--- config.mk ---
export PLATFORM = asap7
export DESIGN_NAME = cram_read_arbiter_flat
export DESIGN_NICKNAME = d
export VERILOG_FILES = /design/src/rtl/cram_read_arbiter_if.sv /design/src/rtl/cram_read_arbiter.sv /design/src/flat_wrapper.sv
export SDC_FILE = /design/constraint.sdc
export NUM_CORES = 1
export LEC_CHECK = 0
export CAP_MARGIN = 20
export CORE_ASPECT_RATIO = 0.5
export CORE_UTILIZATION = 45
export CORNER = WC
export DETAILED_ROUTE_END_ITERATION = 10
export DONT_BUFFER_PORTS = 1
export PLACE_DENSITY = 0.67
export SYNTH_ARGS = -nofsm -noshare
export SYNTH_HDL_FRONTEND = slang
export SYNTH_SLANG_ARGS = --single-unit
--- constraint.sdc ---
# times in ps, capacitances in fF
create_clock -name clk -period 1246 [get_ports clk]
set_input_delay 0 -clock clk [delete_from_list [all_inputs] [get_ports clk]]
set_output_delay 0 -clock clk [all_outputs]
set_load 2 [all_outputs]
--- src/rtl/cram_read_arbiter_if.sv ---
// Bundle of client-side and CRAM-side AR/R channels for the CRAM read arbiter.
// Client vectors are packed per client, with client 0 in the LSBs.
interface cram_read_arbiter_if #(
  parameter int unsigned N_MASTER = 2,
  parameter int unsigned S_ID_W   = 1,
  parameter int unsigned ADDR_W   = 32,
  parameter int unsigned DATA_W   = 32
);
  localparam int unsigned IDX_W  = (N_MASTER < 2) ? 1 : $clog2(N_MASTER);
  localparam int unsigned M_ID_W = S_ID_W + IDX_W;

  logic [N_MASTER*S_ID_W-1:0] s_arid;
  logic [N_MASTER*ADDR_W-1:0] s_araddr;
  logic [N_MASTER*8-1:0]      s_arlen;
  logic [N_MASTER*3-1:0]      s_arsize;
  logic [N_MASTER*2-1:0]      s_arburst;
  logic [N_MASTER-1:0]        s_arvalid;
  logic [N_MASTER-1:0]        s_arready;

  logic [N_MASTER*S_ID_W-1:0] s_rid;
  logic [N_MASTER*DATA_W-1:0] s_rdata;
  logic [N_MASTER*2-1:0]      s_rresp;
  logic [N_MASTER-1:0]        s_rlast;
  logic [N_MASTER-1:0]        s_rvalid;
  logic [N_MASTER-1:0]        s_rready;

  logic [M_ID_W-1:0] m_arid;
  logic [ADDR_W-1:0] m_araddr;
  logic [7:0]        m_arlen;
  logic [2:0]        m_arsize;
  logic [1:0]        m_arburst;
  logic              m_arlock;
  logic [3:0]        m_arcache;
  logic [2:0]        m_arprot;
  logic [3:0]        m_arqos;
  logic              m_arvalid;
  logic              m_arready;

  logic [M_ID_W-1:0] m_rid;
  logic [DATA_W-1:0] m_rdata;
  logic [1:0]        m_rresp;
  logic              m_rlast;
  logic              m_rvalid;
  logic              m_rready;

  // Arbiter side: drives client AR ready / R payload and the merged AR.
  modport master (
    input  s_arid, s_araddr, s_arlen, s_arsize, s_arburst, s_arvalid, s_rready,
    output s_arready, s_rid, s_rdata, s_rresp, s_rlast, s_rvalid,
    output m_arid, m_araddr, m_arlen, m_arsize, m_arburst,
    output m_arlock, m_arcache, m_arprot, m_arqos, m_arvalid, m_rready,
    input  m_arready, m_rid, m_rdata, m_rresp, m_rlast, m_rvalid
  );

  // Environment side: clients plus the CRAM slave.
  modport slave (
    output s_arid, s_araddr, s_arlen, s_arsize, s_arburst, s_arvalid, s_rready,
    input  s_arready, s_rid, s_rdata, s_rresp, s_rlast, s_rvalid,
    input  m_arid, m_araddr, m_arlen, m_arsize, m_arburst,
    input  m_arlock, m_arcache, m_arprot, m_arqos, m_arvalid, m_rready,
    output m_arready, m_rid, m_rdata, m_rresp, m_rlast, m_rvalid
  );
endinterface

--- src/rtl/cram_read_arbiter.sv ---
// Round-robin N-client arbiter for the read-only CRAM AXI port (AR and R only).
// The grant index is tagged into the upper ARID bits and used to route R beats back.
module cram_read_arbiter #(
  parameter int unsigned N_MASTER        = 2,
  parameter int unsigned S_ID_W          = 1,
  parameter int unsigned ADDR_W          = 32,
  parameter int unsigned DATA_W          = 32,
  parameter int unsigned MAX_OUTSTANDING = 4
) (
  input  logic                 clk,
  input  logic                 sys_rst,
  cram_read_arbiter_if.master  bus,
  output logic                 busy,
  output logic                 err_badid
);
  localparam int unsigned IDX_W  = (N_MASTER < 2) ? 1 : $clog2(N_MASTER);
  localparam int unsigned M_ID_W = S_ID_W + IDX_W;
  localparam int unsigned CNT_W  = $clog2(MAX_OUTSTANDING + 1);

  logic [CNT_W-1:0]  r_cnt [N_MASTER];
  logic [IDX_W-1:0]  r_rr;
  logic              r_arvalid;
  logic [M_ID_W-1:0] r_arid;
  logic [ADDR_W-1:0] r_araddr;
  logic [7:0]        r_arlen;
  logic [2:0]        r_arsize;
  logic [1:0]        r_arburst;
  logic              r_err;

  logic [N_MASTER-1:0] w_elig;
  logic [N_MASTER-1:0] w_arready;
  logic [N_MASTER-1:0] w_rvalid;
  logic [N_MASTER-1:0] w_rdone;
  logic                w_any;
  logic                w_load;
  logic [IDX_W-1:0]    w_grant;
  logic [IDX_W-1:0]    w_rr_next;
  logic [S_ID_W-1:0]   w_sel_id;
  logic [ADDR_W-1:0]   w_sel_addr;
  logic [7:0]          w_sel_len;
  logic [2:0]          w_sel_size;
  logic [1:0]          w_sel_burst;
  logic [IDX_W-1:0]    w_ridx;
  logic                w_bad;
  logic                w_rready_sel;
  logic                w_busy;
  int                  w_dist;
  int                  w_best;

  // Eligibility: requesting and below the per-client outstanding limit.
  always_comb begin
    w_elig = '0;
    for (int i = 0; i < int'(N_MASTER); i++) begin
      w_elig[i] = bus.s_arvalid[i] && (r_cnt[i] < CNT_W'(MAX_OUTSTANDING));
    end
  end

  // Round-robin pick: eligible client nearest to r_rr in wrap-around order.
  always_comb begin
    w_any   = 1'b0;
    w_grant = '0;
    w_best  = int'(N_MASTER);
    w_dist  = 0;
    for (int i = 0; i < int'(N_MASTER); i++) begin
      w_dist = i - int'(r_rr);
      if (w_dist < 0) w_dist = w_dist + int'(N_MASTER);
      if (w_elig[i] && (w_dist < w_best)) begin
        w_best  = w_dist;
        w_grant = IDX_W'(i);
        w_any   = 1'b1;
      end
    end
  end

  assign w_load    = w_any && (!r_arvalid || bus.m_arready);
  assign w_rr_next = (w_grant == IDX_W'(N_MASTER - 1)) ? '0 : w_grant + IDX_W'(1);

  // Grant one-hot and payload mux of the granted client.
  always_comb begin
    w_arready   = '0;
    w_sel_id    = '0;
    w_sel_addr  = '0;
    w_sel_len   = '0;
    w_sel_size  = '0;
    w_sel_burst = '0;
    for (int i = 0; i < int'(N_MASTER); i++) begin
      w_arready[i] = w_load && !sys_rst && (w_grant == IDX_W'(i));
      if (w_grant == IDX_W'(i)) begin
        w_sel_id    = bus.s_arid[i*S_ID_W +: S_ID_W];
        w_sel_addr  = bus.s_araddr[i*ADDR_W +: ADDR_W];
        w_sel_len   = bus.s_arlen[i*8 +: 8];
        w_sel_size  = bus.s_arsize[i*3 +: 3];
        w_sel_burst = bus.s_arburst[i*2 +: 2];
      end
    end
  end

  // R routing by the index tag; beats with an out-of-range index are sunk.
  assign w_ridx = bus.m_rid[M_ID_W-1:S_ID_W];
  assign w_bad  = (32'(w_ridx) >= 32'(N_MASTER));

  always_comb begin
    w_rvalid     = '0;
    w_rdone      = '0;
    w_rready_sel = 1'b0;
    for (int i = 0; i < int'(N_MASTER); i++) begin
      w_rvalid[i] = bus.m_rvalid && !w_bad && !sys_rst && (w_ridx == IDX_W'(i));
      w_rdone[i]  = w_rvalid[i] && bus.s_rready[i] && bus.m_rlast;
      if (w_ridx == IDX_W'(i)) w_rready_sel = bus.s_rready[i];
    end
  end

  always_ff @(posedge clk or posedge sys_rst) begin
    if (sys_rst) begin
      for (int i = 0; i < int'(N_MASTER); i++) r_cnt[i] <= '0;
    end else begin
      for (int i = 0; i < int'(N_MASTER); i++) begin
        if (w_arready[i] && !w_rdone[i]) r_cnt[i] <= r_cnt[i] + CNT_W'(1);
        else if (!w_arready[i] && w_rdone[i]) r_cnt[i] <= r_cnt[i] - CNT_W'(1);
      end
    end
  end

  // Output AR register; holds while the CRAM stalls.
  always_ff @(posedge clk or posedge sys_rst) begin
    if (sys_rst) begin
      r_arvalid <= 1'b0;
      r_rr      <= '0;
      r_arid    <= '0;
      r_araddr  <= '0;
      r_arlen   <= '0;
      r_arsize  <= '0;
      r_arburst <= '0;
    end else if (w_load) begin
      r_arvalid <= 1'b1;
      r_rr      <= w_rr_next;
      r_arid    <= {w_grant, w_sel_id};
      r_araddr  <= w_sel_addr;
      r_arlen   <= w_sel_len;
      r_arsize  <= w_sel_size;
      r_arburst <= w_sel_burst;
    end else if (bus.m_arready) begin
      r_arvalid <= 1'b0;
    end
  end

  always_ff @(posedge clk or posedge sys_rst) begin
    if (sys_rst) r_err <= 1'b0;
    else if (bus.m_rvalid && w_bad) r_err <= 1'b1;
  end

  always_comb begin
    w_busy = r_arvalid;
    for (int i = 0; i < int'(N_MASTER); i++) begin
      if (r_cnt[i] != '0) w_busy = 1'b1;
    end
  end

  assign bus.s_arready = w_arready;
  assign bus.s_rvalid  = w_rvalid;
  assign bus.s_rid     = {N_MASTER{bus.m_rid[S_ID_W-1:0]}};
  assign bus.s_rdata   = {N_MASTER{bus.m_rdata}};
  assign bus.s_rresp   = {N_MASTER{bus.m_rresp}};
  assign bus.s_rlast   = {N_MASTER{bus.m_rlast}};
  assign bus.m_rready  = w_bad ? 1'b1 : w_rready_sel;

  assign bus.m_arvalid = r_arvalid;
  assign bus.m_arid    = r_arid;
  assign bus.m_araddr  = r_araddr;
  assign bus.m_arlen   = r_arlen;
  assign bus.m_arsize  = r_arsize;
  assign bus.m_arburst = r_arburst;
  assign bus.m_arlock  = 1'b0;
  assign bus.m_arcache = 4'b0011;
  assign bus.m_arprot  = 3'b000;
  assign bus.m_arqos   = 4'b0000;

  assign busy      = w_busy;
  assign err_badid = r_err;
endmodule

--- src/flat_wrapper.sv ---
// flat-port wrapper written by rule: the top's interface ports become plain ports
module cram_read_arbiter_flat 
#(
  parameter int unsigned N_MASTER        = 2,
  parameter int unsigned S_ID_W          = 1,
  parameter int unsigned ADDR_W          = 32,
  parameter int unsigned DATA_W          = 32,
  parameter int unsigned MAX_OUTSTANDING = 4
)
  (clk, sys_rst, busy, err_badid, bus_s_arid, bus_s_araddr, bus_s_arlen, bus_s_arsize, bus_s_arburst, bus_s_arvalid, bus_s_rready, bus_s_arready, bus_s_rid, bus_s_rdata, bus_s_rresp, bus_s_rlast, bus_s_rvalid, bus_m_arid, bus_m_araddr, bus_m_arlen, bus_m_arsize, bus_m_arburst, bus_m_arlock, bus_m_arcache, bus_m_arprot, bus_m_arqos, bus_m_arvalid, bus_m_rready, bus_m_arready, bus_m_rid, bus_m_rdata, bus_m_rresp, bus_m_rlast, bus_m_rvalid);
  cram_read_arbiter_if #(.N_MASTER(N_MASTER), .S_ID_W(S_ID_W), .ADDR_W(ADDR_W), .DATA_W(DATA_W)) bus_i ();
  input  logic clk;
  input  logic sys_rst;
  output logic busy;
  output logic err_badid;
  input wire logic [$bits(bus_i.s_arid)-1:0] bus_s_arid;
  input wire logic [$bits(bus_i.s_araddr)-1:0] bus_s_araddr;
  input wire logic [$bits(bus_i.s_arlen)-1:0] bus_s_arlen;
  input wire logic [$bits(bus_i.s_arsize)-1:0] bus_s_arsize;
  input wire logic [$bits(bus_i.s_arburst)-1:0] bus_s_arburst;
  input wire logic [$bits(bus_i.s_arvalid)-1:0] bus_s_arvalid;
  input wire logic [$bits(bus_i.s_rready)-1:0] bus_s_rready;
  output wire logic [$bits(bus_i.s_arready)-1:0] bus_s_arready;
  output wire logic [$bits(bus_i.s_rid)-1:0] bus_s_rid;
  output wire logic [$bits(bus_i.s_rdata)-1:0] bus_s_rdata;
  output wire logic [$bits(bus_i.s_rresp)-1:0] bus_s_rresp;
  output wire logic [$bits(bus_i.s_rlast)-1:0] bus_s_rlast;
  output wire logic [$bits(bus_i.s_rvalid)-1:0] bus_s_rvalid;
  output wire logic [$bits(bus_i.m_arid)-1:0] bus_m_arid;
  output wire logic [$bits(bus_i.m_araddr)-1:0] bus_m_araddr;
  output wire logic [$bits(bus_i.m_arlen)-1:0] bus_m_arlen;
  output wire logic [$bits(bus_i.m_arsize)-1:0] bus_m_arsize;
  output wire logic [$bits(bus_i.m_arburst)-1:0] bus_m_arburst;
  output wire logic [$bits(bus_i.m_arlock)-1:0] bus_m_arlock;
  output wire logic [$bits(bus_i.m_arcache)-1:0] bus_m_arcache;
  output wire logic [$bits(bus_i.m_arprot)-1:0] bus_m_arprot;
  output wire logic [$bits(bus_i.m_arqos)-1:0] bus_m_arqos;
  output wire logic [$bits(bus_i.m_arvalid)-1:0] bus_m_arvalid;
  output wire logic [$bits(bus_i.m_rready)-1:0] bus_m_rready;
  input wire logic [$bits(bus_i.m_arready)-1:0] bus_m_arready;
  input wire logic [$bits(bus_i.m_rid)-1:0] bus_m_rid;
  input wire logic [$bits(bus_i.m_rdata)-1:0] bus_m_rdata;
  input wire logic [$bits(bus_i.m_rresp)-1:0] bus_m_rresp;
  input wire logic [$bits(bus_i.m_rlast)-1:0] bus_m_rlast;
  input wire logic [$bits(bus_i.m_rvalid)-1:0] bus_m_rvalid;
  assign bus_i.s_arid = bus_s_arid;
  assign bus_i.s_araddr = bus_s_araddr;
  assign bus_i.s_arlen = bus_s_arlen;
  assign bus_i.s_arsize = bus_s_arsize;
  assign bus_i.s_arburst = bus_s_arburst;
  assign bus_i.s_arvalid = bus_s_arvalid;
  assign bus_i.s_rready = bus_s_rready;
  assign bus_s_arready = bus_i.s_arready;
  assign bus_s_rid = bus_i.s_rid;
  assign bus_s_rdata = bus_i.s_rdata;
  assign bus_s_rresp = bus_i.s_rresp;
  assign bus_s_rlast = bus_i.s_rlast;
  assign bus_s_rvalid = bus_i.s_rvalid;
  assign bus_m_arid = bus_i.m_arid;
  assign bus_m_araddr = bus_i.m_araddr;
  assign bus_m_arlen = bus_i.m_arlen;
  assign bus_m_arsize = bus_i.m_arsize;
  assign bus_m_arburst = bus_i.m_arburst;
  assign bus_m_arlock = bus_i.m_arlock;
  assign bus_m_arcache = bus_i.m_arcache;
  assign bus_m_arprot = bus_i.m_arprot;
  assign bus_m_arqos = bus_i.m_arqos;
  assign bus_m_arvalid = bus_i.m_arvalid;
  assign bus_m_rready = bus_i.m_rready;
  assign bus_i.m_arready = bus_m_arready;
  assign bus_i.m_rid = bus_m_rid;
  assign bus_i.m_rdata = bus_m_rdata;
  assign bus_i.m_rresp = bus_m_rresp;
  assign bus_i.m_rlast = bus_m_rlast;
  assign bus_i.m_rvalid = bus_m_rvalid;
  cram_read_arbiter #(.N_MASTER(N_MASTER), .S_ID_W(S_ID_W), .ADDR_W(ADDR_W), .DATA_W(DATA_W), .MAX_OUTSTANDING(MAX_OUTSTANDING)) u_core (.clk(clk), .sys_rst(sys_rst), .bus(bus_i), .busy(busy), .err_badid(err_badid));
endmodule
--- asap7_excerpts/config.mk ---
# Some lines of asap7/config.mk
# A value set with ?= is a default, which the design's own settings replace.
export DONT_USE_CELLS          = *x1p*_ASAP7* *xp*_ASAP7*
export DONT_USE_CELLS          += SDF* ICG*
export IO_PLACER_H             ?= M4
export IO_PLACER_V             ?= M5
export PLACE_DENSITY ?= 0.60
export MIN_ROUTING_LAYER       ?= M2
export MIN_CLK_ROUTING_LAYER   ?= M4
export MAX_ROUTING_LAYER       ?= M7
--- asap7_excerpts/tech.lef ---
# Some lines of asap7/lef/asap7_tech_1x_201209.lef
LAYER M1
  TYPE ROUTING ;
  DIRECTION VERTICAL ;
  PITCH 0.036 ;
  WIDTH 0.018 ;
END M1
LAYER M2
  TYPE ROUTING ;
  DIRECTION HORIZONTAL ;
  WIDTH 0.018 ;
  PITCH 0.045 0.036 ;
END M2
LAYER M3
  TYPE ROUTING ;
  DIRECTION VERTICAL ;
  PITCH 0.036 ;
  WIDTH 0.018 ;
END M3
LAYER M4
  TYPE ROUTING ;
  DIRECTION HORIZONTAL ;
  PITCH 0.048 ;
  WIDTH 0.024 ;
END M4
LAYER M5
  TYPE ROUTING ;
  DIRECTION VERTICAL ;
  PITCH 0.048 ;
  WIDTH 0.024 ;
END M5
LAYER M6
  TYPE ROUTING ;
  DIRECTION HORIZONTAL ;
  PITCH 0.064 ;
  WIDTH 0.032 ;
END M6
LAYER M7
  TYPE ROUTING ;
  DIRECTION VERTICAL ;
  PITCH 0.064 ;
  WIDTH 0.032 ;
  TYPE ROUTING ;
  DIRECTION VERTICAL ;
END M7
# Some lines of asap7/lef/asap7sc7p5t_28_R_1x_220121a.lef
SITE asap7sc7p5t
  CLASS CORE ;
  SIZE 0.054 BY 0.270 ;
END asap7sc7p5t
--- asap7_excerpts/setRC.tcl ---
# Some lines of asap7/setRC.tcl
# kohm/um and fF/um, for estimates until the routed wires are extracted.
set_layer_rc -layer M2 -resistance 4.62311E-02 -capacitance 1.84542E-01
set_layer_rc -layer M3 -resistance 3.63251E-02 -capacitance 1.53955E-01
set_layer_rc -layer M4 -resistance 2.03083E-02 -capacitance 1.89434E-01
set_layer_rc -layer M5 -resistance 1.93005E-02 -capacitance 1.71593E-01
set_layer_rc -layer M6 -resistance 1.18619E-02 -capacitance 1.76146E-01
set_layer_rc -layer M7 -resistance 1.25311E-02 -capacitance 1.47030E-01
set_wire_rc -signal -resistance 3.23151E-02 -capacitance 1.73323E-01
set_wire_rc -clock -resistance 5.13971E-02 -capacitance 1.44549E-01
--- asap7_excerpts/cells.lib ---
/* Parts of the Liberty data used for synthesis and timing (excerpt, values as in the source).
   Cells: for some kinds of gate, the type with the most instances after synthesis of the first run.
   Some cells of the worst setup path after layout of the first run are included. Some of that
   path's arcs have their delay table, in full. Of an arc's conditions, only those that set its
   delay on the path are kept. The other tables are samples, cut to their first index points. Units
   and nominal conditions, the same in each file, are given once. Everything else is left out. */
/* asap7/lib/NLDM/asap7sc7p5t_AO_RVT_SS_nldm_211120.lib.gz */
library (asap7sc7p5t_AO_RVT_SS_nldm_211120) {
  delay_model : table_lookup;
  capacitive_load_unit (1,ff);
  leakage_power_unit : "1pW";
  time_unit : "1ps";
  voltage_unit : "1V";
  input_threshold_pct_fall : 50;
  input_threshold_pct_rise : 50;
  nom_temperature : 100;
  nom_voltage : 0.63;
  output_threshold_pct_fall : 50;
  output_threshold_pct_rise : 50;
  slew_lower_threshold_pct_fall : 10;
  slew_lower_threshold_pct_rise : 10;
  slew_upper_threshold_pct_fall : 90;
  slew_upper_threshold_pct_rise : 90;
  operating_conditions (PVT_0P63V_100C) {
    process : 1;
    temperature : 100;
    voltage : 0.63;
  }
  lu_table_template (delay_template_7x7_x1) {
    variable_1 : input_net_transition;
    variable_2 : total_output_net_capacitance;
  }
  power_lut_template (power_template_7x7_x1) {
    variable_1 : input_transition_time;
    variable_2 : total_output_net_capacitance;
  }
  cell (AO21x1_ASAP7_75t_R) {
    area : 0.08748;
    leakage_power () {
      value : 1595.57;
    }
    pin (Y) {
      direction : output;
      function : "(A1 * A2) + (B)";
      internal_power () {
        related_pin : "B";
        when : "(!A1 * !A2)";
        rise_power (power_template_7x7_x1) {
          index_1 ("5, 10");
          index_2 ("0.72, 1.44");
          values ( \
            "0.0825674, 0.085276", \
            "0.0801757, 0.0829891" \
          );
        }
      }
    }
    pin (A1) {
      direction : input;
      capacitance : 0.514506;
    }
    pin (A2) {
      direction : input;
      capacitance : 0.528252;
    }
    pin (B) {
      direction : input;
      capacitance : 0.529141;
    }
  }
  cell (AO221x1_ASAP7_75t_R) {
    area : 0.1458;
    pin (Y) {
      direction : output;
      function : "(A1 * A2) + (B1 * B2) + (C)";
      timing () {
        related_pin : "C";
        timing_sense : positive_unate;
        timing_type : combinational;
        when : "(A1 * !A2 * !B1 * !B2)";
        cell_rise (delay_template_7x7_x1) {
          index_1 ("5, 10, 20, 40, 80, 160, 320");
          index_2 ("0.72, 1.44, 2.88, 5.76, 11.52, 23.04, 46.08");
          values ( \
            "25.1468, 30.2978, 39.8613, 58.454, 95.3498, 168.973, 316.118", \
            "27.0407, 32.1572, 41.822, 60.3533, 97.2722, 170.884, 318.068", \
            "30.7377, 35.8764, 45.4425, 64.0635, 100.986, 174.617, 321.755", \
            "37.6827, 42.827, 52.3969, 71.0287, 107.971, 181.635, 328.77", \
            "48.2371, 53.541, 63.1745, 81.8412, 118.787, 192.457, 339.618", \
            "63.0034, 68.6366, 78.4286, 97.139, 134.197, 207.925, 355.056", \
            "83.3925, 89.7139, 99.9819, 118.789, 155.759, 229.613, 376.769" \
          );
        }
      }
    }
    pin (A1) {
      direction : input;
      capacitance : 0.437155;
    }
    pin (A2) {
      direction : input;
      capacitance : 0.404668;
    }
    pin (B1) {
      direction : input;
      capacitance : 0.483656;
    }
    pin (B2) {
      direction : input;
      capacitance : 0.451061;
    }
    pin (C) {
      direction : input;
      capacitance : 0.447895;
    }
  }
}
/* asap7/lib/NLDM/asap7sc7p5t_INVBUF_RVT_SS_nldm_220122.lib.gz */
library (asap7sc7p5t_INVBUF_RVT_SS_nldm_211120) {
  power_lut_template (power_template_7x7_x1) {
    variable_1 : input_transition_time;
    variable_2 : total_output_net_capacitance;
  }
  cell (BUFx2_ASAP7_75t_R) {
    area : 0.0729;
    leakage_power () {
      value : 1885.9;
    }
    pin (Y) {
      direction : output;
      function : "A";
      internal_power () {
        related_pin : "A";
        rise_power (power_template_7x7_x1) {
          index_1 ("5, 10, 20");
          index_2 ("1.44, 2.88, 5.76");
          values ( \
            "0.136934, 0.143171, 0.148052", \
            "0.135041, 0.141069, 0.146002", \
            "0.130876, 0.135984, 0.141192" \
          );
        }
      }
    }
    pin (A) {
      direction : input;
      capacitance : 0.5065;
    }
  }
  cell (INVx1_ASAP7_75t_R) {
    area : 0.04374;
    leakage_power () {
      value : 707.158;
    }
    pin (Y) {
      direction : output;
      function : "!A";
    }
    pin (A) {
      direction : input;
      capacitance : 0.578766;
    }
  }
}
/* asap7/lib/NLDM/asap7sc7p5t_SIMPLE_RVT_SS_nldm_211120.lib.gz */
library (asap7sc7p5t_SIMPLE_RVT_SS_nldm_211120) {
  lu_table_template (delay_template_7x7_x1) {
    variable_1 : input_net_transition;
    variable_2 : total_output_net_capacitance;
  }
  cell (FAx1_ASAP7_75t_R) {
    area : 0.20412;
    pin (CON) {
      direction : output;
      function : "(!A * !B) + (!A * !CI) + (!B * !CI)";
      timing () {
        related_pin : "CI";
        timing_sense : negative_unate;
        timing_type : combinational;
        when : "(!A * B)";
        cell_rise (delay_template_7x7_x1) {
          index_1 ("5, 10, 20, 40, 80, 160, 320");
          index_2 ("0.72, 1.44, 2.88, 5.76, 11.52, 23.04, 46.08");
          values ( \
            "27.9516, 37.3704, 55.892, 92.704, 166.124, 312.832, 606.115", \
            "29.31, 38.8267, 57.3897, 94.336, 167.778, 314.371, 607.774", \
            "32.0129, 41.5366, 60.1928, 97.097, 170.549, 317.345, 610.632", \
            "38.159, 47.5405, 66.3862, 103.154, 176.615, 323.43, 616.578", \
            "48.9991, 60.1423, 78.7871, 115.905, 189.378, 335.944, 628.896", \
            "62.8874, 77.562, 102.234, 142.413, 215.432, 362.049, 653.64", \
            "81.2644, 100.136, 133.055, 185.991, 268.186, 413.807, 706.208" \
          );
        }
      }
    }
    pin (SN) {
      direction : output;
      function : "(A * B * !CI) + (A * !B * CI) + (!A * B * CI) + (!A * !B * !CI)";
    }
    pin (A) {
      direction : input;
      capacitance : 1.68142;
    }
    pin (B) {
      direction : input;
      capacitance : 1.83977;
    }
    pin (CI) {
      direction : input;
      capacitance : 1.3961;
    }
  }
  cell (OR3x1_ASAP7_75t_R) {
    area : 0.08748;
    pin (Y) {
      direction : output;
      function : "(A) + (B) + (C)";
      timing () {
        related_pin : "B";
        timing_sense : positive_unate;
        timing_type : combinational;
        cell_fall (delay_template_7x7_x1) {
          index_1 ("5, 10, 20, 40, 80, 160, 320");
          index_2 ("0.72, 1.44, 2.88, 5.76, 11.52, 23.04, 46.08");
          values ( \
            "42.4077, 47.9222, 56.9502, 72.4398, 101.04, 156.972, 268.35", \
            "43.5176, 49.032, 58.0555, 73.559, 102.169, 158.074, 269.471", \
            "45.6194, 51.1394, 60.1678, 75.676, 104.29, 160.214, 271.598", \
            "49.9718, 55.5064, 64.4964, 80.0209, 108.62, 164.55, 275.939", \
            "57.4705, 63.2275, 72.5394, 88.192, 116.881, 172.776, 284.184", \
            "68.266, 74.3146, 83.9435, 100.062, 129.31, 185.488, 296.961", \
            "84.5039, 91.0734, 101.278, 117.925, 147.395, 203.894, 316.015" \
          );
        }
      }
    }
    pin (A) {
      direction : input;
      capacitance : 0.549179;
    }
    pin (B) {
      direction : input;
      capacitance : 0.510903;
    }
    pin (C) {
      direction : input;
      capacitance : 0.511424;
    }
  }
}
The excerpt's cells in the synthesized netlist of the first run:

Instances and area
* BUFx2: count 103, area 7.509 sq um
* AO21x1: count 96, area 8.398 sq um
* INVx1: count 59, area 2.581 sq um
* FAx1: count 2, area 0.408 sq um
* AO221x1: count 1, area 0.146 sq um
* OR3x1: count 1, area 0.087 sq um
* types not in the excerpt (28): count 206, area 36.552 sq um
* total: count 468, area 55.681 sq um

Slew, load and delay along the final worst setup path of the first run:

Extracted parasitics: loads include the wires, and delays are computed at the effective capacitance, not at the whole load.

* path type: reg-to-reg
* clock arrival at the launching flip-flop: 83.8 ps

Arc by arc
* DFFASRHQNx1: timing arc CLK -> QN, edges rise -> rise, input wire delay 0.0 ps, slew at the input 41.6 ps, load capacitance 5.65 fF, arc delay 131.2 ps, output arrival 215.0 ps
* AND2x4: timing arc B -> Y, edges rise -> rise, input wire delay 0.4 ps, slew at the input 101.6 ps, load capacitance 34.16 fF, arc delay 97.5 ps, output arrival 312.9 ps
* NAND2x2: timing arc A -> Y, edges rise -> fall, input wire delay 5.6 ps, slew at the input 140.9 ps, load capacitance 12.41 fF, arc delay 65.2 ps, output arrival 383.6 ps
* BUFx2: timing arc A -> Y, edges fall -> fall, input wire delay 0.2 ps, slew at the input 84.0 ps, load capacitance 25.45 fF, arc delay 104.6 ps, output arrival 488.4 ps
* OR2x2: timing arc B -> Y, edges fall -> fall, input wire delay 3.9 ps, slew at the input 150.2 ps, load capacitance 1.52 fF, arc delay 66.7 ps, output arrival 559.0 ps
* OR3x1: timing arc B -> Y, edges fall -> fall, input wire delay 0.2 ps, slew at the input 22.8 ps, load capacitance 1.60 fF, arc delay 52.7 ps, output arrival 611.9 ps
* FAx1: timing arc CI -> CON, edges fall -> rise, input wire delay 0.1 ps, slew at the input 27.9 ps, load capacitance 1.37 fF, arc delay 43.0 ps, output arrival 655.0 ps
* AND3x1: timing arc A -> Y, edges rise -> rise, input wire delay 0.1 ps, slew at the input 71.2 ps, load capacitance 0.59 fF, arc delay 48.2 ps, output arrival 703.3 ps
* OA22x2: timing arc B1 -> Y, edges rise -> rise, input wire delay 0.1 ps, slew at the input 20.3 ps, load capacitance 0.64 fF, arc delay 32.9 ps, output arrival 736.3 ps
* AO221x1: timing arc C -> Y, edges rise -> rise, input wire delay 0.1 ps, slew at the input 13.7 ps, load capacitance 0.60 fF, arc delay 27.5 ps, output arrival 763.9 ps

* data arrival time: 763.9 ps
* data required time: 1308.6 ps
* path slack: 544.7 ps

==> flow_metrics.py, run 1 <==
metrics = {
    "run_status": {
        "status": "finished clean",
    },
    "timing": {
        "finalClockSkew_ps": 6.02,
        "setup_viol": 0,
        "setup_tns_ps": 0,
        "fin_crit_sh_pct": 56.3,
        "finalHoldViolCount": 0,
        "slew_viol_final": 0,
        "tightest_slew_ps": 269,
        "max_freq_mhz": 1430,
        "timing.slew.headroom_pct": 16.0,
        "fin_crit_ps": 701,
        "rsz0062_at_grt": "false",
    },
    "logic_synthesis": {
        "synth_area_um2": 55.7,
        "yosys_warnings": 1,
        "synth.most_common_cell": "BUFx2",
        "seq_area_frac_synth_pct": 37.4,
        "ys_ff_latch": 55,
        "syn_area_per_cell_um2": 0.119,
        "ys_types": 34,
        "synthTopCellsByArea": "DFFASRHQNx1, AO21x1, BUFx2, OA21x2, AND3x1",
        "synthCells": 468,
        "synthTopCellsByCount": "BUFx2, AO21x1, INVx1",
        "synthFlopType": "DFFASRHQNx1",
        "synth.largest_area_cell": "DFFASRHQNx1",
        "ys_async_sr_fraction_pct": 100,
        "yosysTopAreaCellShare_pct": 37.4,
    },
    "drt": {
        "drcViolationCount": 0,
        "vias": 4390,
        "drt-initial-drc-count": 101,
        "totalWireLength_mm": 1.29,
        "dr.pass1.iters": 3,
        "ant_nets": 0,
        "via_per_inst": 6.86,
        "wire_per_inst_um": 2.02,
    },
    "global_routing": {
        "overflow": 0,
        "grt_pass1_wl_mm": 1.91,
        "grt_max_degree": 50,
        "gr-usage-all-layers_pct": 8.48,
        "grt_pass1_vias": 4062,
    },
    "worst_setup_path": {
        "ff2ff_path_depth": 9,
        "cp.arrival_ps": 764,
        "rr_startpoint": "u_core.r_cnt[2]",
        "critPathCaptureType": "flop",
        "r2r_end": "u_core.r_cnt[2]",
        "cp_max_fo": 49,
        "r2r_slack_ps": 545,
        "cp.required_ps": 1309,
        "path_class": "flop to flop",
        "critPathLaunchType": "flop",
    },
    "flow_run": {
        "maxCapViolCount": 0,
    },
    "power": {
        "peakVddDrop_uv": 1220,
        "power_density_mw_per_mm2": 3490,
        "p_leak_nw": 619,
    },
    "cells_and_area": {
        "final_util_pct": 54.0,
        "drive_gt1_share_pct": 40.1,
        "nNetsFinal": 723,
        "diodes": 0,
        "instances_no_fill": 640,
        "syn_to_final_growth_pct": 14.8,
    },
    "clocking": {
        "root_buffer": "BUFx4",
        "cts_buffer_depth": 2,
        "clk_latency_ps": 85,
        "clk_pin_slew_ps": 42,
        "clock-sinks": 55,
        "cts_tree": "built",
        "post_cts_resize_count": 0,
        "cts.htree.levels": 2,
        "numCtsBuffers": 5,
    },
    "placed_design": {
        "place_inst": 480,
        "gp_congestion": 0.549,
        "io_buffers": 0,
        "hpwlAfterDp_um": 877,
    },
    "floorplanning": {
        "dieArea_um2": 175,
        "pin_count": 276,
        "core.rowCount": 28,
        "die_w_um": 17.7,
        "coreArea_um2": 118,
        "die_h_um": 9.87,
        "initial_core_util_pct": 47.0,
    },
    "min_path": {
        "min_path_cells": 0,
        "hold_class": "input pin to output port",
        "holdCritStartpoint": "bus_m_rdata[7]",
        "holdPathEnd": "bus_s_rdata[39]",
    },
}
worst max-delay path, cell delays in order, from the launching register on:
cell	delay (ps)
DFFASRHQNx1	131
AND2x4	98
NAND2x2	65
BUFx2	105
OR2x2	67
OR3x1	53
FAx1	43
AND3x1	48
OA22x2	33
AO221x1	28
cells by family after synthesis:
group | count (synthesis) | synth area share, %
buffers and inverters | 177 | 20.7
adder cells (fa/ha/maj) | 2 | 0.733
AND/OR/NAND/NOR | 75 | 13.7
AO/OA/AOI/OAI | 152 | 25.8
other | 2 | 0.157
flip-flops | 55 | 37.4
XOR/XNOR | 5 | 1.49
power by group:
| group | internal [mW] | switching [mW] | total, mW |
|---|---|---|---|
| registers | 0.0721 | 0.00720 | 0.0795 |
| logic | 0.0637 | 0.0569 | 0.121 |
| clock network | 0.0105 | 0.0122 | 0.0227 |
| total | 0.146 | 0.0764 | 0.223 |
how the worst max path moves through the flow:
stage	start	endpoint	slack (ps)	depth (start not counted)
after floorplan	u_core.r_cnt[2]	u_core.r_cnt[2]	782	8
after global placement	u_core.r_cnt[2]	u_core.r_cnt[2]	561	9
after detailed placement	u_core.r_cnt[2]	u_core.r_cnt[2]	547	9
after CTS	u_core.r_cnt[2]	u_core.r_cnt[2]	546	9
after global routing	u_core.r_cnt[2]	u_core.r_cnt[2]	521	9
final	u_core.r_cnt[2]	u_core.r_cnt[2]	545	9
registers in the layout, indices dropped and copies added, names as in the netlist:
register,count
u_core.bus.m_araddr,32
u_core.bus.m_arburst,2
u_core.bus.m_arid,2
u_core.bus.m_arlen,8
u_core.bus.m_arsize,3
u_core.bus.m_arvalid,1
u_core.r_cnt,6
u_core.r_rr,1
layer usage:
metal / vias up / track usage (%) / routed length [µm]
M6: 0 / 0.0359 / 0
M1: 1605 / - / -
M7: - / 0 / 0
M4: 224 / 3.77 / 163
M5: 3 / 5.50 / 142
M3: 339 / 15.6 / 562
M2: 2219 / 17.2 / 422
cell usage in the layout, fill, tap and decap left out, drive strengths merged, types with 4 or more instances in the layout:
cell / instances
DFFASRHQN: 55
TIEHI: 57
BUF: 166
INV: 61
OA21: 49
AO21: 96
NAND2: 8
TIELO: 11
AND4: 4
XNOR2: 4
AND3: 53
stage by stage:
step / hold WS, ps / instance area (µm²) / setup WS (ps) / total power [mW]
2_1_floorplan: 15.2 / 58.6 / 782 / 0.173
3_3_place_gp: 0.0597 / 51.9 / 561 / 0.174
3_5_place_dp: 0.0597 / 51.9 / 547 / 0.175
4_1_cts: -54.6 / 60.2 / 546 / 0.215
5_1_grt: 0.0755 / 63.9 / 521 / 0.232
6_report: 0.0503 / 63.9 / 545 / 0.223
what timing repair did:
action	in CTS	in global routing
setup buffers	0	0
hold buffers	102	51
hold endpoints to repair	78	20
layout make-up:
class / instances / area (µm²)
timing repair buffer: 159 / 11.6
inverter: 61 / 2.74
multi-input combinational: 234 / 23.2
fill: 705 / 54.5
tap: 56 / 1.63
sequential: 55 / 20.8
clock buffer: 7 / 0.889
tie: 68 / 2.97
(Power assumes the default switching activity.)
==> run 2, diff against run 1 <==
--- a/config.mk
+++ b/config.mk
@@ -5,13 +5,14 @@
 export SDC_FILE = /design/constraint.sdc
 export NUM_CORES = 1
 export LEC_CHECK = 0
+export ABC_AREA = 1
 export CAP_MARGIN = 20
 export CORE_ASPECT_RATIO = 0.5
 export CORE_UTILIZATION = 45
 export CORNER = WC
 export DETAILED_ROUTE_END_ITERATION = 10
 export DONT_BUFFER_PORTS = 1
-export PLACE_DENSITY = 0.67
+export PLACE_DENSITY = 0.69
 export SYNTH_ARGS = -nofsm -noshare
 export SYNTH_HDL_FRONTEND = slang
 export SYNTH_SLANG_ARGS = --single-unit
==> constraint.sdc (replaced) <==
# times in ps, capacitances in fF
create_clock -name clk -period 600 [get_ports clk]
set_input_delay 0 -clock clk [delete_from_list [all_inputs] [get_ports clk]]
set_output_delay 0 -clock clk [all_outputs]
set_load 2 [all_outputs]
==> run 2 against run 1 <==
Effect of this change: sequential cell count is the same; critical path depth is the same; via count shrank 11%; count of clock-buffer cells in the layout is the same; core utilization grew 5.7 points; synthesized cell count shrank 22%; critical path type unchanged; the run now ends with negative hold slack unresolved; global-route usage grew 0.38 points; register-to-register slack lost 520 ps; cell count shrank 6.7%; maximum frequency grew 22%.
==> flow_metrics.py, run 2 <==
metrics = {
    "worst_setup_path": {
        "critPathLaunchType": "flop",
        "crit_buf_inv": 5,
        "path_class": "flop to flop",
        "slowest_delay_ps": 121,
        "crit_chain": "NAND2x2 > AOI21x1 > INVx2 > BUFx2 > AO22x1 > AO21x1 > BUFx2 > BUFx2 > BUFx2",
        "ff2ff_path_depth": 9,
        "cp.required_ps": 659,
        "r2r_end": "u_core.bus.m_araddr[0]",
        "cp.arrival_ps": 633,
        "rr_startpoint": "u_core.r_cnt[5]",
        "cp.depth": 9,
        "cp_top_family": "buffers and inverters",
        "critPathCaptureType": "flop",
        "setup.worst_path.start": "u_core.r_cnt[5]",
        "cpMaxStageDelayCell": "BUFx2",
        "cpMostUsedCell": "BUFx2",
        "cp_max_fo": 46,
        "worstSetupEndpoint": "u_core.bus.m_araddr[0]",
        "r2r_slack_ps": 26,
    },
    "clocking": {
        "clk_latency_ps": 85,
        "root_buffer": "BUFx4",
        "clock-sinks": 55,
        "post_cts_resize_count": 0,
        "cts.htree.levels": 2,
        "cts_buffer_depth": 2,
        "numCtsBuffers": 5,
        "cts_tree": "built",
        "clk_pin_slew_ps": 44,
    },
    "drt": {
        "dr.pass1.iters": 2,
        "drcViolationCount": 0,
        "via_per_inst": 6.51,
        "wire_per_inst_um": 2.09,
        "wl_m2_um": 326,
        "wl_m3_um": 615,
        "totalWireLength_mm": 1.25,
        "drt-initial-drc-count": 71,
        "ant_nets": 0,
        "wl_m4_um": 147,
        "vias": 3886,
    },
    "timing": {
        "timing.slew.headroom_pct": 18.1,
        "fin_crit_sh_pct": 95.7,
        "tightest_slew_ps": 262,
        "setup_tns_ps": 0,
        "rsz0062_at_grt": "false",
        "max_freq_mhz": 1740,
        "setup_viol": 0,
        "finalClockSkew_ps": 5.70,
        "fin_crit_ps": 574,
        "finalHoldViolCount": 34,
        "holdWs_ps": -36.6,
        "slew_viol_final": 0,
    },
    "logic_synthesis": {
        "synth.most_common_cell": "BUFx2",
        "seq_area_frac_synth_pct": 44.1,
        "ys_types": 31,
        "synthCells": 363,
        "yosys_warnings": 1,
        "syn_area_per_cell_um2": 0.130,
        "ys_ff_latch": 55,
        "synthFlopType": "DFFASRHQNx1",
        "yosysTopAreaCellShare_pct": 44.1,
        "synthTopCellsByCount": "BUFx2, INVx1, DFFASRHQNx1",
        "synthTopCellsByArea": "DFFASRHQNx1, BUFx2, AO22x1, AO21x1, INVx1",
        "synth.largest_area_cell": "DFFASRHQNx1",
        "synth_area_um2": 47.3,
        "ys_async_sr_fraction_pct": 100,
    },
    "global_routing": {
        "grt_pass1_vias": 3605,
        "grt_max_degree": 47,
        "gr-usage-all-layers_pct": 8.85,
        "overflow": 0,
        "grt_pass1_wl_mm": 1.71,
    },
    "flow_run": {
        "maxCapViolCount": 0,
    },
    "floorplanning": {
        "die_w_um": 16.5,
        "dieArea_um2": 153,
        "pin_count": 276,
        "die_h_um": 9.25,
        "initial_core_util_pct": 46.7,
        "coreArea_um2": 101,
        "core.rowCount": 26,
    },
    "cells_and_area": {
        "syn_to_final_growth_pct": 27.8,
        "final_cell_mix": "BUFx2, INVx1, TIEHIx1, DFFASRHQNx1, AO22x1",
        "drive_gt1_share_pct": 44.8,
        "largest_reg_flops": 32,
        "diodes": 0,
        "final_util_pct": 59.7,
        "nNetsFinal": 683,
        "n_fill_cell": 515,
        "final_common_cell": "BUFx2",
    },
    "placed_design": {
        "gp_congestion": 0.559,
        "io_buffers": 0,
        "hpwlAfterDp_um": 803,
    },
    "run_status": {
        "violations": "negative hold slack",
        "status": "complete, but fails checks",
    },
    "min_path": {
        "hold_class": "input pin to flop",
    },
    "power": {
        "power_density_mw_per_mm2": 8820,
        "peakVddDrop_uv": 2170,
        "p_leak_nw": 538,
    },
}
==> run 2: power breakdown <==
part / switching, mW / total, mW / internal, mW / leakage (nW)
Clock: 0.0260 / 0.0483 / 0.0223 / 16.9
Combinational: 0.149 / 0.322 / 0.173 / 391
Sequential: 0.0154 / 0.163 / 0.147 / 130
Total: 0.190 / 0.533 / 0.342 / 538
==> run 2: timing repair <==
item,in CTS,in global routing
setup buffers,0,0
endpoints found under the hold margin,78,47
hold buffers,102,102
==> run 2: how the worst min path moves through the flow <==
stage	end	slack, ps	depth (start not counted)	from
after floorplan	u_core.bus.m_araddr[0]	11	1	bus_s_araddr[0]
after global placement	bus_s_rdata[10]	0.06	0	bus_m_rdata[10]
after detailed placement	bus_s_rdata[10]	0.06	0	bus_m_rdata[10]
after CTS	u_core.bus.m_arburst[1]	-42	4	bus_s_arburst[3]
after global routing	u_core.bus.m_araddr[20]	-38	3	bus_s_araddr[20]
final	u_core.bus.m_araddr[14]	-37	3	bus_s_araddr[14]
==> run 2: cells by family after synthesis <==
family                     share of synthesized area (%)
buffers and inverters                               22.1
xor gates and xnor gates                            1.36
and+or+nand+nor                                     6.45
DFF                                                 44.1
other                                              0.185
adders and majority gates                          0.864
AOI/OAI and AO/OA                                   25.0
==> run 2: area by class of cell <==
type                       instances  area, µm²  area share (%)
timing repair buffer             206       15.0            24.9
tap                               52       1.52            2.51
tie                               68       2.97            4.92
multi-input combinational        138       15.9            26.3
clock inverter                     1     0.0729           0.121
inverter                          70       3.19            5.29
sequential                        55       20.8            34.5
clock buffer                       7      0.889            1.47
==> run 2: stage by stage <==
step                hold slack, ps  power (mW)  instances  setup slack [ps]  instance area [µm²]
floorplan                     10.6       0.355        429               144                 50.2
global placement            0.0597       0.358        385               135                 44.6
detailed placement          0.0597       0.364        385               110                 44.6
CTS                          -41.5       0.464        495              81.9                 53.0
global route                 -38.4       0.553        597              7.99                 60.4
finish                       -36.6       0.533        597              26.0                 60.4
==> run 2: routing by layer <==
metal	share of wire, %	track usage (%)	up-vias
M1	-	-	1367
M2	26	15.1	1952
M3	49	18.0	323
M4	12	3.89	240
M5	13	6.76	4
M6	0	0	0
M7	0	0	-
==> run 2: worst register-to-register path, stage by stage (launching register included) <==
cell         delay, ps
DFFASRHQNx1        115
NAND2x2             38
AOI21x1             50
INVx2               33
BUFx2              121
AO22x1              86
AO21x1              29
BUFx2               28
BUFx2               24
BUFx2               24
==> run 3, diff against run 2 <==
--- a/config.mk
+++ b/config.mk
@@ -13,6 +13,8 @@
 export DETAILED_ROUTE_END_ITERATION = 10
 export DONT_BUFFER_PORTS = 1
 export PLACE_DENSITY = 0.69
+export RECOVER_POWER = 50
 export SYNTH_ARGS = -nofsm -noshare
 export SYNTH_HDL_FRONTEND = slang
 export SYNTH_SLANG_ARGS = --single-unit
+export TNS_END_PERCENT = 20
==> run 3 against run 2 <==
Effect of this change: the run still ends with negative hold slack unresolved; count of clock-buffer cells in the layout is the same; die area is the same; worst setup slack lost 0.099 ps; register-to-register slack is essentially flat; combinational power is essentially flat; first-iteration DRC count is the same; largest cell class unchanged; cell count is the same; global-route usage is the same; routed wire length is the same; total power is essentially flat; design area is essentially flat; sequential power is essentially flat; critical path type unchanged.
==> flow_metrics.py, run 3 (same netlist as run 2, synthesis figures left out) <==
metrics = {
    "power": {
        "p_leak_nw": 538,
        "power_density_mw_per_mm2": 8820,
        "peakVddDrop_uv": 2170,
    },
    "worst_setup_path": {
        "cpMaxStageDelayCell": "BUFx2",
        "ff2ff_path_depth": 9,
        "r2r_slack_ps": 26,
        "cpMostUsedCell": "BUFx2",
        "slowest_delay_ps": 121,
        "cp.required_ps": 659,
        "r2r_end": "u_core.bus.m_araddr[0]",
        "critPathCaptureType": "flop",
        "critPathLaunchType": "flop",
        "cp_max_fo": 46,
        "cp.arrival_ps": 633,
        "path_class": "flop to flop",
        "rr_startpoint": "u_core.r_cnt[5]",
        "crit_chain": "NAND2x2 > AOI21x1 > INVx2 > BUFx2 > AO22x1 > AO21x1 > BUFx2 > BUFx2 > BUFx2",
    },
    "timing": {
        "finalClockSkew_ps": 5.75,
        "setup_tns_ps": 0,
        "finalHoldViolCount": 34,
        "max_freq_mhz": 1740,
        "slew_viol_final": 0,
        "fin_crit_sh_pct": 95.7,
        "fin_crit_ps": 574,
        "setup_viol": 0,
        "tightest_slew_ps": 262,
        "rsz0062_at_grt": "false",
        "timing.slew.headroom_pct": 18.1,
        "holdWs_ps": -36.6,
    },
    "clocking": {
        "cts_tree": "built",
        "root_buffer": "BUFx4",
        "clock-sinks": 55,
        "cts_buffer_depth": 2,
        "post_cts_resize_count": 0,
        "clk_pin_slew_ps": 44,
        "clk_latency_ps": 85,
        "cts.htree.levels": 2,
        "numCtsBuffers": 5,
    },
    "drt": {
        "vias": 3885,
        "ant_nets": 0,
        "via_per_inst": 6.51,
        "drcViolationCount": 0,
        "drt-initial-drc-count": 71,
        "dr.pass1.iters": 2,
        "wire_per_inst_um": 2.09,
        "totalWireLength_mm": 1.25,
    },
    "floorplanning": {
        "coreArea_um2": 101,
        "dieArea_um2": 153,
        "pin_count": 276,
        "die_w_um": 16.5,
        "initial_core_util_pct": 46.7,
        "core.rowCount": 26,
        "die_h_um": 9.25,
    },
    "placed_design": {
        "hpwlAfterDp_um": 803,
        "io_buffers": 0,
        "place_inst": 385,
        "gp_congestion": 0.559,
    },
    "min_path": {
        "min_path_cells": 3,
        "holdCritStartpoint": "bus_s_araddr[14]",
        "holdPathEnd": "u_core.bus.m_araddr[14]",
        "hold_class": "input pin to flop",
    },
    "cells_and_area": {
        "final_util_pct": 59.7,
        "diodes": 0,
        "largest_reg_flops": 32,
        "drive_gt1_share_pct": 44.6,
        "final_cell_mix": "BUFx2, INVx1, TIEHIx1, DFFASRHQNx1, AO22x1",
        "final_common_cell": "BUFx2",
        "syn_to_final_growth_pct": 27.7,
        "instances_no_fill": 597,
        "nNetsFinal": 683,
    },
    "global_routing": {
        "grt_max_degree": 47,
        "overflow": 0,
        "gr-usage-all-layers_pct": 8.85,
        "grt_pass1_vias": 3605,
        "grt_pass1_wl_mm": 1.71,
    },
    "run_status": {
        "status": "complete, but fails checks",
        "violations": "negative hold slack",
    },
    "flow_run": {
        "maxCapViolCount": 0,
    },
}
==> run 3: cell types whose count changed in the layout (fill, tap and decap cells not counted) <==
cell,delta
INVx1,+1
INVx3,-1
==> run 3: how the worst max path moves through the flow <==
stage / from / to / slack, ps / depth (start not counted)
after floorplan: u_core.r_cnt[5] / u_core.r_cnt[1] / 144 / 9
after global placement: u_core.r_cnt[5] / u_core.r_cnt[1] / 135 / 9
after detailed placement: u_core.r_cnt[5] / u_core.r_cnt[1] / 110 / 9
after CTS: u_core.r_cnt[5] / u_core.bus.m_araddr[17] / 82 / 7
after global routing: u_core.r_cnt[5] / u_core.bus.m_araddr[15] / 8 / 8
final: u_core.r_cnt[5] / u_core.bus.m_araddr[0] / 26 / 9
==> run 3: critical path, delay by kind of cell (launching register included) <==
kind                   cells  cell delay (ps)
buffers and inverters      5              229
AOI/OAI and AO/OA          3              156
DFF                        1              115
and+or+nand+nor            1               38
==> run 3: cell type report <==
cell class,instances,area [µm²]
Inverter,70,3.16
Multi-Input combinational cell,138,15.9
Clock inverter,1,0.0729
Tap cell,52,1.52
Timing Repair Buffer,206,15.0
Sequential cell,55,20.8
Clock buffer,7,0.889
Fill cell,516,40.8
Tie cell,68,2.97
==> run 3: power breakdown <==
| group | internal [mW] | total [mW] | switching (mW) |
|---|---|---|---|
| sequential | 0.147 | 0.163 | 0.0154 |
| combinational | 0.173 | 0.322 | 0.149 |
| clock | 0.0223 | 0.0483 | 0.0261 |
| total | 0.342 | 0.532 | 0.190 |
==> run 3: per-stage QoR <==
stage	power (mW)	setup WS [ps]	cell area, µm²
2_1_floorplan	0.355	144	50.2
3_3_place_gp	0.358	135	44.6
3_5_place_dp	0.364	110	44.6
4_1_cts	0.464	81.9	53.0
5_1_grt	0.552	7.99	60.4
6_report	0.532	25.9	60.4
==> run 3: routing by layer <==
layer | routed length (µm) | vias up | global-route usage, %
M7 | 0 | - | 0
M6 | 0 | 0 | 0
M5 | 156 | 4 | 6.76
M4 | 147 | 240 | 3.89
M3 | 616 | 321 | 18.0
M2 | 326 | 1953 | 15.1
M1 | - | 1367 | -
==> run 3: repair_timing <==
action                                 in CTS  in global routing
endpoints found under the hold margin      78                 47
hold buffers                              102                102
setup buffers                               0                  0
